### config.mk
export PLATFORM = asap7
export DESIGN_NAME = mux_81_serializer_flat
export DESIGN_NICKNAME = d
export VERILOG_FILES = /design/src/rtl/mux_81_serializer_pkg.sv /design/src/rtl/mux_81_serializer_if.sv /design/src/rtl/mux_81_behav.sv /design/src/rtl/mux_81_serializer.sv /design/src/flat_wrapper.sv
export SDC_FILE = /design/constraint.sdc
export NUM_CORES = 1
export LEC_CHECK = 0
export CORE_MARGIN = 1.5
export CORE_UTILIZATION = 48
export CORNER = WC
export CTS_CLUSTER_SIZE = 20
export DETAILED_ROUTE_END_ITERATION = 8
export DONT_BUFFER_PORTS = 1
export PLACE_DENSITY = 0.69
export SETUP_SLACK_MARGIN = 50.0
export SLEW_MARGIN = 30
export SYNTH_ARGS = -nofsm -noshare
export SYNTH_HDL_FRONTEND = slang
export SYNTH_HIERARCHICAL = 1
export SYNTH_MINIMUM_KEEP_SIZE = 0
export SYNTH_SLANG_ARGS = --single-unit
### constraint.sdc
# times in ps, capacitances in fF
create_clock -name clk -period 900 [get_ports clk]
set_input_delay 90 -clock clk [delete_from_list [all_inputs] [get_ports clk]]
set_output_delay 90 -clock clk [all_outputs]
set_load 2 [all_outputs]
### src/rtl/mux_81_serializer_pkg.sv
`default_nettype none
// ============================================================================
// Module      : mux_81_serializer_pkg
// Description : Shared widths, FSM encodings and helpers for the serializer.
// Revision    : 1.0 - initial release
// ============================================================================
package mux_81_serializer_pkg;

    localparam int SEL_W  = 3;
    localparam int DATA_W = 8;

    localparam logic [0:0] ST_IDLE  = 1'b0;
    localparam logic [0:0] ST_SHIFT = 1'b1;

    // Index of the first bit sent in a frame for the chosen bit order.
    function automatic logic [SEL_W-1:0] sel_start(input bit msb_first);
        return msb_first ? {SEL_W{1'b1}} : {SEL_W{1'b0}};
    endfunction

endpackage
`default_nettype wire

### src/rtl/mux_81_serializer_if.sv
`default_nettype none
// ============================================================================
// Module      : mux_81_serializer_if
// Description : Byte-in / bit-out handshake bundle for the serializer.
// Revision    : 1.0 - initial release
// ============================================================================
interface mux_81_serializer_if;
    import mux_81_serializer_pkg::*;

    logic              in_valid;
    logic [DATA_W-1:0] in_data;
    logic              in_ready;
    logic              ser_ready;
    logic              ser_valid;
    logic              ser_out;
    logic [SEL_W-1:0]  sel;
    logic              frame_done;

    modport master (
        output in_valid, in_data, ser_ready,
        input  in_ready, ser_valid, ser_out, sel, frame_done
    );

    modport slave (
        input  in_valid, in_data, ser_ready,
        output in_ready, ser_valid, ser_out, sel, frame_done
    );

endinterface
`default_nettype wire

### src/rtl/mux_81_behav.sv
`default_nettype none
// ============================================================================
// Module      : mux_81_behav
// Description : Behavioural 8:1 bit multiplexer, y = in[s].
// Revision    : 1.0 - initial release
// ============================================================================
module mux_81_behav
    import mux_81_serializer_pkg::*;
(
    input  wire logic [DATA_W-1:0] in,
    input  wire logic [SEL_W-1:0]  s,
    output logic                   y
);

    assign y = in[s];

endmodule
`default_nettype wire

### src/rtl/mux_81_serializer.sv
`default_nettype none
// ============================================================================
// Module      : mux_81_serializer
// Description : Latches a byte and walks the 8:1 mux select to emit it serially.
// Revision    : 1.0 - initial release
// ============================================================================
module mux_81_serializer
    import mux_81_serializer_pkg::*;
#(
    parameter bit MSB_FIRST = 1'b0
) (
    input  wire logic          clk,
    input  wire logic          rst,
    mux_81_serializer_if.slave bus
);

    localparam logic [SEL_W-1:0] c_start = sel_start(MSB_FIRST);
    localparam logic [SEL_W-1:0] c_last  = ~c_start;

    logic [0:0]        r_state;
    logic [DATA_W-1:0] r_word;
    logic [SEL_W-1:0]  r_sel;
    logic              r_frame_done;

    logic w_accept;
    logic w_is_last;
    logic w_in_ready;
    logic w_load;
    logic w_ser_out;

    assign w_accept   = (r_state == ST_SHIFT) & bus.ser_ready;
    assign w_is_last  = (r_sel == c_last);
    // Accepting the next word on the last-bit cycle gives zero-bubble frames.
    assign w_in_ready = (r_state == ST_IDLE) | (w_accept & w_is_last);
    assign w_load     = bus.in_valid & w_in_ready;

    always_ff @(posedge clk) begin
        if (rst) begin
            r_state      <= ST_IDLE;
            r_word       <= '0;
            r_sel        <= c_start;
            r_frame_done <= 1'b0;
        end else begin
            r_frame_done <= w_accept & w_is_last;
            if (w_load) begin
                r_word  <= bus.in_data;
                r_sel   <= c_start;
                r_state <= ST_SHIFT;
            end else if (w_accept) begin
                if (w_is_last) begin
                    r_state <= ST_IDLE;
                end else if (MSB_FIRST) begin
                    r_sel <= r_sel - SEL_W'(1);
                end else begin
                    r_sel <= r_sel + SEL_W'(1);
                end
            end
        end
    end

    mux_81_behav u_mux (
        .in (r_word),
        .s  (r_sel),
        .y  (w_ser_out)
    );

    assign bus.in_ready   = w_in_ready;
    assign bus.ser_valid  = (r_state == ST_SHIFT);
    assign bus.ser_out    = w_ser_out;
    assign bus.sel        = r_sel;
    assign bus.frame_done = r_frame_done;

endmodule
`default_nettype wire
### src/flat_wrapper.sv
// flat-port wrapper written by rule: the top's interface ports become plain ports
module mux_81_serializer_flat import mux_81_serializer_pkg::*;
#(
    parameter bit MSB_FIRST = 1'b0
)
  (clk, rst, bus_in_valid, bus_in_data, bus_ser_ready, bus_in_ready, bus_ser_valid, bus_ser_out, bus_sel, bus_frame_done);
  mux_81_serializer_if bus_i ();
  input  wire logic clk;
  input  wire logic rst;
  input wire logic [$bits(bus_i.in_valid)-1:0] bus_in_valid;
  input wire logic [$bits(bus_i.in_data)-1:0] bus_in_data;
  input wire logic [$bits(bus_i.ser_ready)-1:0] bus_ser_ready;
  output wire logic [$bits(bus_i.in_ready)-1:0] bus_in_ready;
  output wire logic [$bits(bus_i.ser_valid)-1:0] bus_ser_valid;
  output wire logic [$bits(bus_i.ser_out)-1:0] bus_ser_out;
  output wire logic [$bits(bus_i.sel)-1:0] bus_sel;
  output wire logic [$bits(bus_i.frame_done)-1:0] bus_frame_done;
  assign bus_i.in_valid = bus_in_valid;
  assign bus_i.in_data = bus_in_data;
  assign bus_i.ser_ready = bus_ser_ready;
  assign bus_in_ready = bus_i.in_ready;
  assign bus_ser_valid = bus_i.ser_valid;
  assign bus_ser_out = bus_i.ser_out;
  assign bus_sel = bus_i.sel;
  assign bus_frame_done = bus_i.frame_done;
  mux_81_serializer #(.MSB_FIRST(MSB_FIRST)) u_core (.clk(clk), .rst(rst), .bus(bus_i));
endmodule
== Word level (Yosys, flattened, before mapping) ==
Index checks and enable logic that the tools add are counted.

* Magnitude comparators: 1
* Reductions and logical operators: 5
* Divide/modulo/power cells: 0
* Equality and inequality tests: 1
* Add/subtract/negate cells: 1
* Bitwise operators: 6
* Shift-type cells: 0
* Muxes and demuxes: 5
* Multipliers: 0

{| class="wikitable"
|+ Operator list
! operator !! number
|-
| 3-bit by 4-bit less-than comparator with 1-bit output, second input constant || 1
|-
| 1-bit 2-to-1 mux || 4
|-
| 2-bit AND reduction || 2
|-
| 2-bit nonzero test || 2
|-
| 3-bit by 1-bit adder with 3-bit output, second input constant || 1
|-
| 1-bit bitwise AND || 3
|-
| 1-bit binary-select mux with 3-bit select || 1
|-
| 3-bit equality test, second input constant || 1
|-
| 1-bit inverter || 2
|-
| 2-bit OR reduction || 1
|-
| 1-bit OR || 1
|}

* ROM bits: 0
* Latch bits: 0
* Output and inout bits: 7
* Bits in registers: 13
* Logic and storage cells: 23
* Memories: 0
* Memory bits (writable): 0
* Input port bits: 12

== Depth between registers and ports, before layout ==
Gate-level depths: netlist of the first run.

* Depth after elaboration: 6
* Depth in mapped cells: 6
* Gate-level depth less buffers: 5

== Cells and area by module ==
The synthesis of the first run kept the hierarchy.

{| class="wikitable"
|+ Modules (own cells, without submodules)
! module !! seq. area each (µm²) !! instances !! area an instance (µm²) !! cells each
|-
| mux_81_serializer || 3.791 || 1 || 16.607 || 122
|-
| mux_81_behav || 0.000 || 1 || 1.545 || 18
|}

== Worst setup path after synthesis of the first run ==
OpenSTA, ideal clock, no wires.

* Path type: register to output
* Start point: reg u_core.r_sel[1], in the netlist u_core/bus.sel[1]
* End point: out bus_ser_out
* Data required time: 810.0 ps
* Buffers on the path: 1
* Cell stages (with the launch flop): 7
* Slack: 475.1 ps
* Arrival: 334.9 ps
* Cells stage by stage: DFFHQNx1 -> INVx1 -> BUFx6f -> NAND2x1 -> OA211x2 -> OR3x1 -> NAND2x2

* Longest elaborated chain between the ends: 2

{| class="wikitable"
|+ Ends and longest elaborated chain
! what !! line !! source
|-
| start, declared || mux_81_serializer.sv:22 || <nowiki>logic [SEL_W-1:0] r_sel;</nowiki>
|-
| start signal, assigned || mux_81_serializer.sv:41 || <nowiki>r_sel <= c_start;</nowiki>
|-
| start signal, assigned || mux_81_serializer.sv:47 || <nowiki>r_sel <= c_start;</nowiki>
|-
| start signal, assigned || mux_81_serializer.sv:53 || <nowiki>r_sel <= r_sel - SEL_W'(1);</nowiki>
|-
| 1-bit binary-select mux with 3-bit select || mux_81_behav.sv:15 || <nowiki>assign y = in[s];</nowiki>
|-
| 1-bit 2-to-1 mux (implied by the code) || mux_81_behav.sv:15 ||
|-
| end, declared || flat_wrapper.sv:15 || <nowiki>output wire logic [$bits(bus_i.ser_out)-1:0] bus_ser_out;</nowiki>
|}

No other way between the ends. The select of a mux whose other input is x is not followed.

== Worst setup path in the final report of the first run ==
Same ends and word-level chain as after synthesis.

==> results of run 1 <==
## cell type report
class / instances / area, um^2 / area share
multi-input combinational: 91 / 11.9 / 0.649
sequential: 13 / 3.79 / 0.206
tap: 44 / 1.28 / 0.0698
inverter: 22 / 1.01 / 0.0547
clock buffer: 4 / 0.292 / 0.0159
timing repair buffer: 1 / 0.0729 / 0.00397
## Yosys cell counts (2+ instances only)
master    count  area (um^2)
AO31x2       10         2.33
BUFx2         6        0.437
BUFx3         3        0.262
BUFx6f        5        0.729
DFFHQNx1     13         3.79
INVx1        20        0.875
INVx2         2        0.117
NAND2x1      20         1.75
NAND3x1       8         1.28
OA211x2       4        0.467
OA31x2        8         1.75
OR2x2         3        0.262
OR3x1        19         1.66
OR5x1         8        0.933
## critical path: stages (launching register included)
cell and delay, ps:
DFFHQNx1 113, INVx1 89, NAND2x1 25, OA211x2 62, OR3x1 54, NAND2x2 26
## metrics by stage
step           instance area, um^2  setup WS (ps)
2_1_floorplan                 18.2            475
4_1_cts                       18.4            373
3_5_place_dp                  18.1            449
5_1_grt                       18.4            363
3_3_place_gp                  18.1            417
6_report                      18.4            379
## power by group through the flow
stage	Sequential (mW)	Combinational (mW)	Clock, mW
detailed placement	0.0158	0.00617	0
finish	0.0153	0.00613	0.00795
global placement	0.0158	0.00609	0
CTS	0.0153	0.00617	0.00799
floorplan	0.0156	0.00760	0
global route	0.0154	0.00646	0.00830
## final timing paths
| kind | startpoint | endpoint | cells after the start |
|---|---|---|---|
| setup / recovery | u_core/bus.sel[1] | bus_ser_out | 5 |
| hold / removal | rst | u_core/bus.ser_valid | 1 |
| setup reg to reg | u_core/bus.sel[0] | u_core/bus.sel[1] | 3 |
| hold reg to reg | u_core/bus.sel[2] | u_core/bus.sel[2] | 1 |
## kinds of logic (layout without fill, tap and decap cells)
family | Yosys count | count (layout) | synth area share
buffers and inverters | 36 | 27 | 0.133
AO/OA/AOI/OAI | 27 | 27 | 0.292
flip-flops | 13 | 13 | 0.209
AND/OR/NAND/NOR | 64 | 64 | 0.366
## registers in the layout, summed over array words and instances (netlist names)
register / cells
u_core/bus.frame_done: 1
u_core/bus.sel: 3
u_core/bus.ser_valid: 1
u_core/r_word: 8
## cells in the final DEF, fill, tap and decap left out, drive strengths merged, types with 3 or more instances in the layout
master,count
OR5,9
BUF,5
INV,22
OR3,19
DFFHQN,13
NAND3,8
AO31,10
OA31,8
OR2,3
OA211,4
NAND2,21
## routing by layer
layer | part of all wire | vias up | wire [um]
M5 | 0.071 | 0 | 22
M1 | - | 479 | -
M2 | 0.34 | 645 | 106
M7 | 0 | - | 0
M3 | 0.50 | 70 | 154
M6 | 0 | 0 | 0
M4 | 0.087 | 14 | 27
==> flow_metrics.env, run 1 <==
export IMPL_drc=0
export IMPL_fin_hold_ws_ps=16.6
export IMPL_ant_nets=0
export IMPL_cts_setup_buffers=0
export IMPL_yosysUniqueCellTypes=25
export IMPL_r2r_slack_ps=553
export IMPL_fin_util=0.507
export IMPL_grt_util_m4=0.0152
export IMPL_die_h_um=9.15
export IMPL_p_per_area_nw_per_um2=1600
export IMPL_grt_max_degree=37
export IMPL_rsz0062_at_grt="false"
export IMPL_ctsLongestPathBuffers=2
export IMPL_synth_cells=140
export IMPL_netSwitchingFraction=0.290
export IMPL_cts_sinks=13
export IMPL_setup_viol=0
export IMPL_via_count=1208
export IMPL_place_congestion=0.454
export IMPL_fp_row_count=22
export IMPL_cts_tree="done"
export IMPL_wl_per_cell_um=1.78
export IMPL_num_io_pins=19
export IMPL_async_flop_share=0
export IMPL_die_w_um=9.15
export IMPL_port_buffers=0
export IMPL_syn_num_nets=152
export IMPL_syn_area_um2=18.2
export IMPL_crit_type="flop to primary output"
export IMPL_clk_pin_slew_worst_paths_ps=37
export IMPL_cp_required_ps=810
export IMPL_status="completed"
export IMPL_top_usage_layer="M2"
export IMPL_hp_class="primary input to flop"
export IMPL_worst_path_max_fanout=10
export IMPL_finalMaxSlewViolations=0
export IMPL_crit_path_end_kind="primary output"
export IMPL_overflow=0
export IMPL_instances_no_fill=175
export IMPL_drv_cap=0
export IMPL_power_leakage_nw=177
export IMPL_worst_slew_pin_slew_ps=146
export IMPL_synth_main_ff_cell="DFFHQNx1"
export IMPL_fin_nets=144
export IMPL_firstDrtPassIters=4
export IMPL_crit_arrival_ps=431
export IMPL_hold_violations=0
export IMPL_core_area_um2=36.2
export IMPL_htree_num_levels=1
export IMPL_die_area_um2=83.7
export IMPL_clkPwrFrac=0.271
export IMPL_cts_root_buf="BUFx2"
export IMPL_start_util=0.501
export IMPL_area_growth_pct=1.29
export IMPL_grt_usage=0.0465
export IMPL_clock_skew_ps=4.43
export IMPL_grt_pass1_wl_um=519
export IMPL_cts_made_buffers=3
export IMPL_post_cts_resized=0
export IMPL_p_sw_mw=0.00853
export IMPL_fillCellCount=193
export IMPL_first_iter_violations=21
export IMPL_ys_seq_area_frac=0.209
export IMPL_synth_warnings=34
export IMPL_p_comb_frac=0.209
export IMPL_grtUsagem3=0.0913
export IMPL_power_mw=0.0294
export IMPL_avgViaCountPerCell=6.90
export IMPL_slew_headroom=0.543
export IMPL_start_kind="flop"
export IMPL_fin_setup_tns_ps=0
export IMPL_syn_avg_cell_area_um2=0.130
export IMPL_period_needed_ps=521
export IMPL_p_int_mw=0.0207
export IMPL_ir_drop_mv=0.453
export IMPL_clk_latency_ps=62
export IMPL_dp_cells=171
export IMPL_grt_pass1_vias=1154
export IMPL_drt_total_wl_um=311
export IMPL_drive_above_1_share=0.290
export IMPL_use_m2=0.0932
export IMPL_diodes=0
export IMPL_seqPwrFrac=0.521
export IMPL_ys_ff_latch=13
export IMPL_cts_hold_buf=0
export IMPL_post_dp_hpwl_um=228
export IMPL_fin_crit_sh=0.579
export IMPL_fmax_ghz=1.92
Note: power is estimated with default switching activity, not from simulation.
==> run 2, diff against run 1 <==
- PLACE_DENSITY: 0.69 -> 0.72
- clock period: 900 -> 448 ps (I/O delays scaled with it)
==> run 2 against run 1 <==
  * Worst hold slack worse by 14 ps
  * Wire length up 11%
  * Clock power up 100%
  * Final cell count up 5.7%
  * Sequential share of layout area down 0.79 points
  * Via count up 5.3%
  * Sequential power up 98%
  * Critical path type unchanged
  * Largest cell class unchanged
==> flow_metrics.env, run 2 (synthesized netlist as in run 1, its figures left out) <==
export IMPL_power_leakage_nw=192
export IMPL_dr_wl_m4_um=35
export IMPL_via_count=1272
export IMPL_top_register="u_core/r_word"
export IMPL_die_area_um2=83.7
export IMPL_diodes=0
export IMPL_worst_slew_pin_slew_ps=146
export IMPL_cp_required_ps=403
export IMPL_crit_arrival_ps=352
export IMPL_overflow=0
export IMPL_fin_crit_sh=0.887
export IMPL_worstRegToRegCells=4
export IMPL_routedLengthm2_um=116
export IMPL_hp_class="primary input to flop"
export IMPL_area_growth_pct=5.30
export IMPL_cts_made_buffers=3
export IMPL_avgViaCountPerCell=6.88
export IMPL_layout_commonest_cell="NAND2x1"
export IMPL_cts_tree="done"
export IMPL_largest_reg_flops=8
export IMPL_wl_m3_um=178
export IMPL_die_w_um=9.15
export IMPL_clk_latency_ps=63
export IMPL_clock_skew_ps=4.65
export IMPL_ir_drop_mv=1.11
export IMPL_htree_num_levels=1
export IMPL_die_h_um=9.15
export IMPL_wl_per_cell_um=1.87
export IMPL_crit_path_end_kind="primary output"
export IMPL_grt_pass1_wl_um=564
export IMPL_place_congestion=0.483
export IMPL_slew_headroom=0.545
export IMPL_regToRegEndpoint="u_core/r_word[5]"
export IMPL_port_buffers=0
export IMPL_worst_path_max_fanout=6
export IMPL_r2r_start="u_core/bus.sel[1]"
export IMPL_worstHoldStart="rst"
export IMPL_drive_above_1_share=0.340
export IMPL_cts_root_buf="BUFx2"
export IMPL_place_area_um2=18.4
export IMPL_clk_pin_slew_worst_paths_ps=37
export IMPL_fin_setup_tns_ps=0
export IMPL_whs_path_depth=2
export IMPL_num_io_pins=19
export IMPL_grt_pass1_vias=1206
export IMPL_drt_total_wl_um=346
export IMPL_start_kind="flop"
export IMPL_fin_hold_ws_ps=3.00
export IMPL_status="completed"
export IMPL_finalMaxSlewViolations=0
export IMPL_cts_sinks=13
export IMPL_fin_area_um2=19.1
export IMPL_core_area_um2=36.2
export IMPL_post_dp_hpwl_um=240
export IMPL_p_per_area_nw_per_um2=3170
export IMPL_r2r_slack_ps=106
export IMPL_grt_max_degree=36
export IMPL_rsz0062_at_grt="true"
export IMPL_hold_violations=0
export IMPL_fp_row_count=22
export IMPL_fin_nets=154
export IMPL_drc=0
export IMPL_fmax_ghz=2.52
export IMPL_layout_common_cells="NAND2x1 (20), INVx1 (19), OR3x1 (19)"
export IMPL_ctsLongestPathBuffers=2
export IMPL_setup_viol=0
export IMPL_period_needed_ps=397
export IMPL_grt_usage=0.0505
export IMPL_start_util=0.501
export IMPL_first_iter_violations=18
export IMPL_hold_end="u_core/r_word[1]"
export IMPL_drv_cap=0
export IMPL_crit_type="flop to primary output"
export IMPL_ant_nets=0
export IMPL_firstDrtPassIters=2
==> run 2: cell types whose count changed in the layout (fill, tap and decap cells not counted), sizes merged <==
cell | before | now
BUF | 5 | 14
INV | 22 | 23
==> run 2: final cells by class <==
cell class / instances / area (um^2)
tap: 44 / 1.28
timing repair buffer: 10 / 0.729
timing repair inverter: 1 / 0.0437
sequential: 13 / 3.79
fill: 198 / 17.1
clock buffer: 4 / 0.292
multi-input combinational: 91 / 11.9
inverter: 22 / 1.04
==> run 2: routing by layer <==
metal,part of all wire,track usage,up-vias
M4,0.10,0.0262,15
M1,-,-,499
M2,0.34,0.0979,685
M7,0,0,-
M6,0,0,0
M5,0.046,0.0168,0
M3,0.51,0.104,73
==> run 2: through the flow <==
step	power, mW	utilization	cells	setup slack [ps]
after global placement	0.0442	0.507	175	87.5
after detailed placement	0.0444	0.507	175	78.4
after global routing	0.0621	0.527	185	39.9
after floorplan	0.0464	-	140	68.3
final	0.0606	0.527	185	50.7
after CTS	0.0604	0.525	184	48.9
==> run 2: repair_timing <==
action	in CTS	in global routing
pin swaps	9	3
hold buffers	3	1
setup endpoints to repair	1	1
resized for setup	3	0
gates cloned	1	0
hold endpoints to repair	10	1
setup buffers	1	0
==> run 2: how the worst max path moves through the flow <==
stage | from | to | depth (start not counted)
floorplan | u_core/bus.sel[1] | bus_ser_out | 6
global placement | u_core/bus.sel[2] | bus_ser_out | 5
detailed placement | u_core/bus.sel[2] | bus_ser_out | 5
CTS | u_core/bus.sel[1] | bus_ser_out | 5
global route | u_core/bus.sel[1] | bus_ser_out | 5
finish | u_core/bus.sel[1] | bus_ser_out | 5
==> run 2: power by group <==
part	internal [mW]	leakage [nW]	total, mW	switching [mW]
registers	0.0290	34.9	0.0303	0.00126
clock network	0.00704	3.77	0.0162	0.00915
logic	0.00615	153	0.0141	0.00775
==> run 2: critical path, cell delays in order (launching register included) <==
cell and delay [ps]:
DFFHQNx1 102, INVx3 37, NAND2x1 18, OA211x2 52, OR3x1 54, NAND2x2 26
==> run 3, diff against run 2 <==
- ABC_AREA: unset -> 1
==> run 3 against run 2 <==
  * Power fell by 6.2%
  * Non-clock buffer count up 16
  * Critical endpoint is now u_core/r_word[4]
  * Count of clock-buffer cells in the layout did not move
  * Sequential cell count unchanged
==> flow_metrics.env, run 3 <==
export IMPL_layout_common_cells="BUFx2 (27), OAI21x1 (16), INVx1 (14)"
export IMPL_synth_cells=92
export IMPL_grt_max_degree=12
export IMPL_core_area_um2=22.6
export IMPL_fp_row_count=17
export IMPL_largest_reg_flops=8
export IMPL_r2r_start="u_core/bus.sel[1]"
export IMPL_start_kind="flop"
export IMPL_synth_warnings=34
export IMPL_finalMaxSlewViolations=0
export IMPL_syn_num_nets=104
export IMPL_cts_made_buffers=3
export IMPL_firstDrtPassIters=2
export IMPL_power_mw=0.0568
export IMPL_grt_pass1_wl_um=342
export IMPL_slew_headroom=0.554
export IMPL_ir_drop_mv=1.61
export IMPL_fin_nets=132
export IMPL_place_congestion=0.474
export IMPL_hp_class="primary input to flop"
export IMPL_fin_setup_tns_ps=0
export IMPL_ctsLongestPathBuffers=2
export IMPL_fillCellCount=132
export IMPL_drc=0
export IMPL_clk_latency_ps=60
export IMPL_worstHoldStart="bus_in_valid"
export IMPL_grt_pass1_vias=853
export IMPL_place_area_um2=12.5
export IMPL_overflow=0
export IMPL_drive_above_1_share=0.353
export IMPL_synth_main_ff_cell="DFFHQNx1"
export IMPL_top_register="u_core/r_word"
export IMPL_ys_ff_latch=13
export IMPL_worst_slew_pin_slew_ps=143
export IMPL_status="completed"
export IMPL_yosysUniqueCellTypes=20
export IMPL_htree_num_levels=1
export IMPL_clock_skew_ps=2.99
export IMPL_port_buffers=0
export IMPL_synth_area_leaders="DFFHQNx1 (32%), OAI21x1 (16%), NAND3x1 (11%)"
export IMPL_period_needed_ps=384
export IMPL_post_dp_hpwl_um=149
export IMPL_crit_arrival_ps=423
export IMPL_crit_type="flop to flop"
export IMPL_grt_usage=0.0437
export IMPL_cts_tree="done"
export IMPL_setup_viol=0
export IMPL_avgViaCountPerCell=5.27
export IMPL_ys_top_cells_by_count="INVx1 (16), OAI21x1 (16), DFFHQNx1 (13)"
export IMPL_first_iter_violations=19
export IMPL_post_place_ws_ps=87.4
export IMPL_yosys_area_share_xor_xnor=0.0136
export IMPL_drv_cap=0
export IMPL_ys_seq_area_frac=0.322
export IMPL_synth_top_area_cell="DFFHQNx1"
export IMPL_ant_nets=0
export IMPL_via_count=806
export IMPL_rsz0062_at_grt="false"
export IMPL_worst_slack_ps=64.2
export IMPL_p_per_area_nw_per_um2=3870
export IMPL_area_growth_pct=24.6
export IMPL_cp_required_ps=487
export IMPL_synth_simple_area_share=0.278
export IMPL_synth_compound_area_share=0.272
export IMPL_fin_area_um2=14.7
export IMPL_async_flop_share=0
export IMPL_worst_path_max_fanout=5
export IMPL_yosys_area_top_type_share=0.322
export IMPL_clk_pin_slew_worst_paths_ps=36
export IMPL_power_leakage_nw=163
export IMPL_diodes=0
export IMPL_cts_sinks=13
export IMPL_die_area_um2=63.3
export IMPL_syn_avg_cell_area_um2=0.128
export IMPL_synthAdderAreaFrac=0
export IMPL_start_util=0.522
export IMPL_crit_path_end_kind="flop"
export IMPL_fmax_ghz=2.61
export IMPL_fin_crit_sh=0.857
export IMPL_die_h_um=7.95
export IMPL_cts_root_buf="BUFx2"
export IMPL_critPathLaunch="u_core/bus.sel[1]"
export IMPL_num_io_pins=19
export IMPL_die_w_um=7.95
export IMPL_layout_commonest_cell="BUFx2"
export IMPL_syn_area_um2=11.8
export IMPL_hold_violations=0
export IMPL_synth_comb_area_leader="simple AND/OR/NAND/NOR gates"
export IMPL_wl_per_cell_um=1.32
export IMPL_drt_total_wl_um=202
## run 3: changes by cell type in the layout (fill, tap and decap cells not counted), sizes merged, moves of 9 or more
| cell | previous run | this run |
|---|---|---|
| AO31 | 10 | 0 |
| OR5 | 9 | 0 |
| BUF | 14 | 30 |
| NOR2 | 1 | 14 |
| OAI21 | 0 | 16 |
| OR3 | 19 | 0 |
| NAND2 | 21 | 3 |
## run 3: worst paths after layout
| check | endpoint | slack [ps] | cells after the start |
|---|---|---|---|
| setup / recovery | u_core/r_word[4] | 64 | 9 |
| hold / removal | u_core/bus.sel[1] | 6 | 2 |
| setup reg to reg | u_core/r_word[4] | 64 | 9 |
| hold reg to reg | u_core/r_word[5] | 97 | 3 |
## run 3: critical path: stages (launching register included)
cell and delay (ps):
DFFHQNx1 93, BUFx3 42, NOR2x2 19, NAND2x2 19, OAI21x1 44, BUFx3 50
BUFx6f 33, NAND3x1 14, BUFx2 30, AOI21x1 17
## run 3: kinds of logic after synthesis
family                    after synthesis
AOI/OAI and AO/OA                      28
DFF                                    13
xor gates and xnor gates                1
buffers and inverters                  22
and+or+nand+nor                        28
## run 3: timing repair
item / in CTS / in global routing
hold buffers: 17 / 0
endpoints found under the hold margin: 13 / 0
endpoints found under the setup margin: 1 / 7
setup buffers: 2 / 3
pin swaps: 0 / 2
resized for setup: 2 / 2
## run 3: metrics by stage
| stage | hold slack [ps] | cells | utilization |
|---|---|---|---|
| final | 5.69 | 153 | 0.651 |
| after CTS | 4.84 | 148 | 0.631 |
| after detailed placement | 37.8 | 125 | 0.555 |
| after global placement | 37.3 | 125 | 0.555 |
| after floorplan | 61.4 | 92 | - |
| after global routing | 4.46 | 153 | 0.651 |
## run 3: cell type report
cell class                 instances  area, um^2  area share
multi-input combinational         57        6.65       0.453
sequential                        13        3.79       0.258
timing repair buffer              26        2.00       0.136
tap                               34       0.991      0.0675
inverter                          19       0.962      0.0655
clock buffer                       4       0.292      0.0199
## run 3: report_power, final
group          switching [mW]  total [mW]  internal (mW)  leakage, nW
combinational         0.00690      0.0120        0.00499          125
sequential           0.000609      0.0290         0.0284         34.6
clock                 0.00871      0.0158        0.00704         3.77
total                  0.0162      0.0568         0.0404          163
## run 3: metal layers
| layer | wire length [um] | track usage | vias to the layer above |
|---|---|---|---|
| M7 | 0 | 0 | - |
| M6 | 0 | 0 | 0 |
| M5 | 13 | 0.0289 | 0 |
| M4 | 23 | 0.0196 | 11 |
| M3 | 94 | 0.0807 | 37 |
| M2 | 71 | 0.0862 | 413 |
| M1 | - | - | 345 |
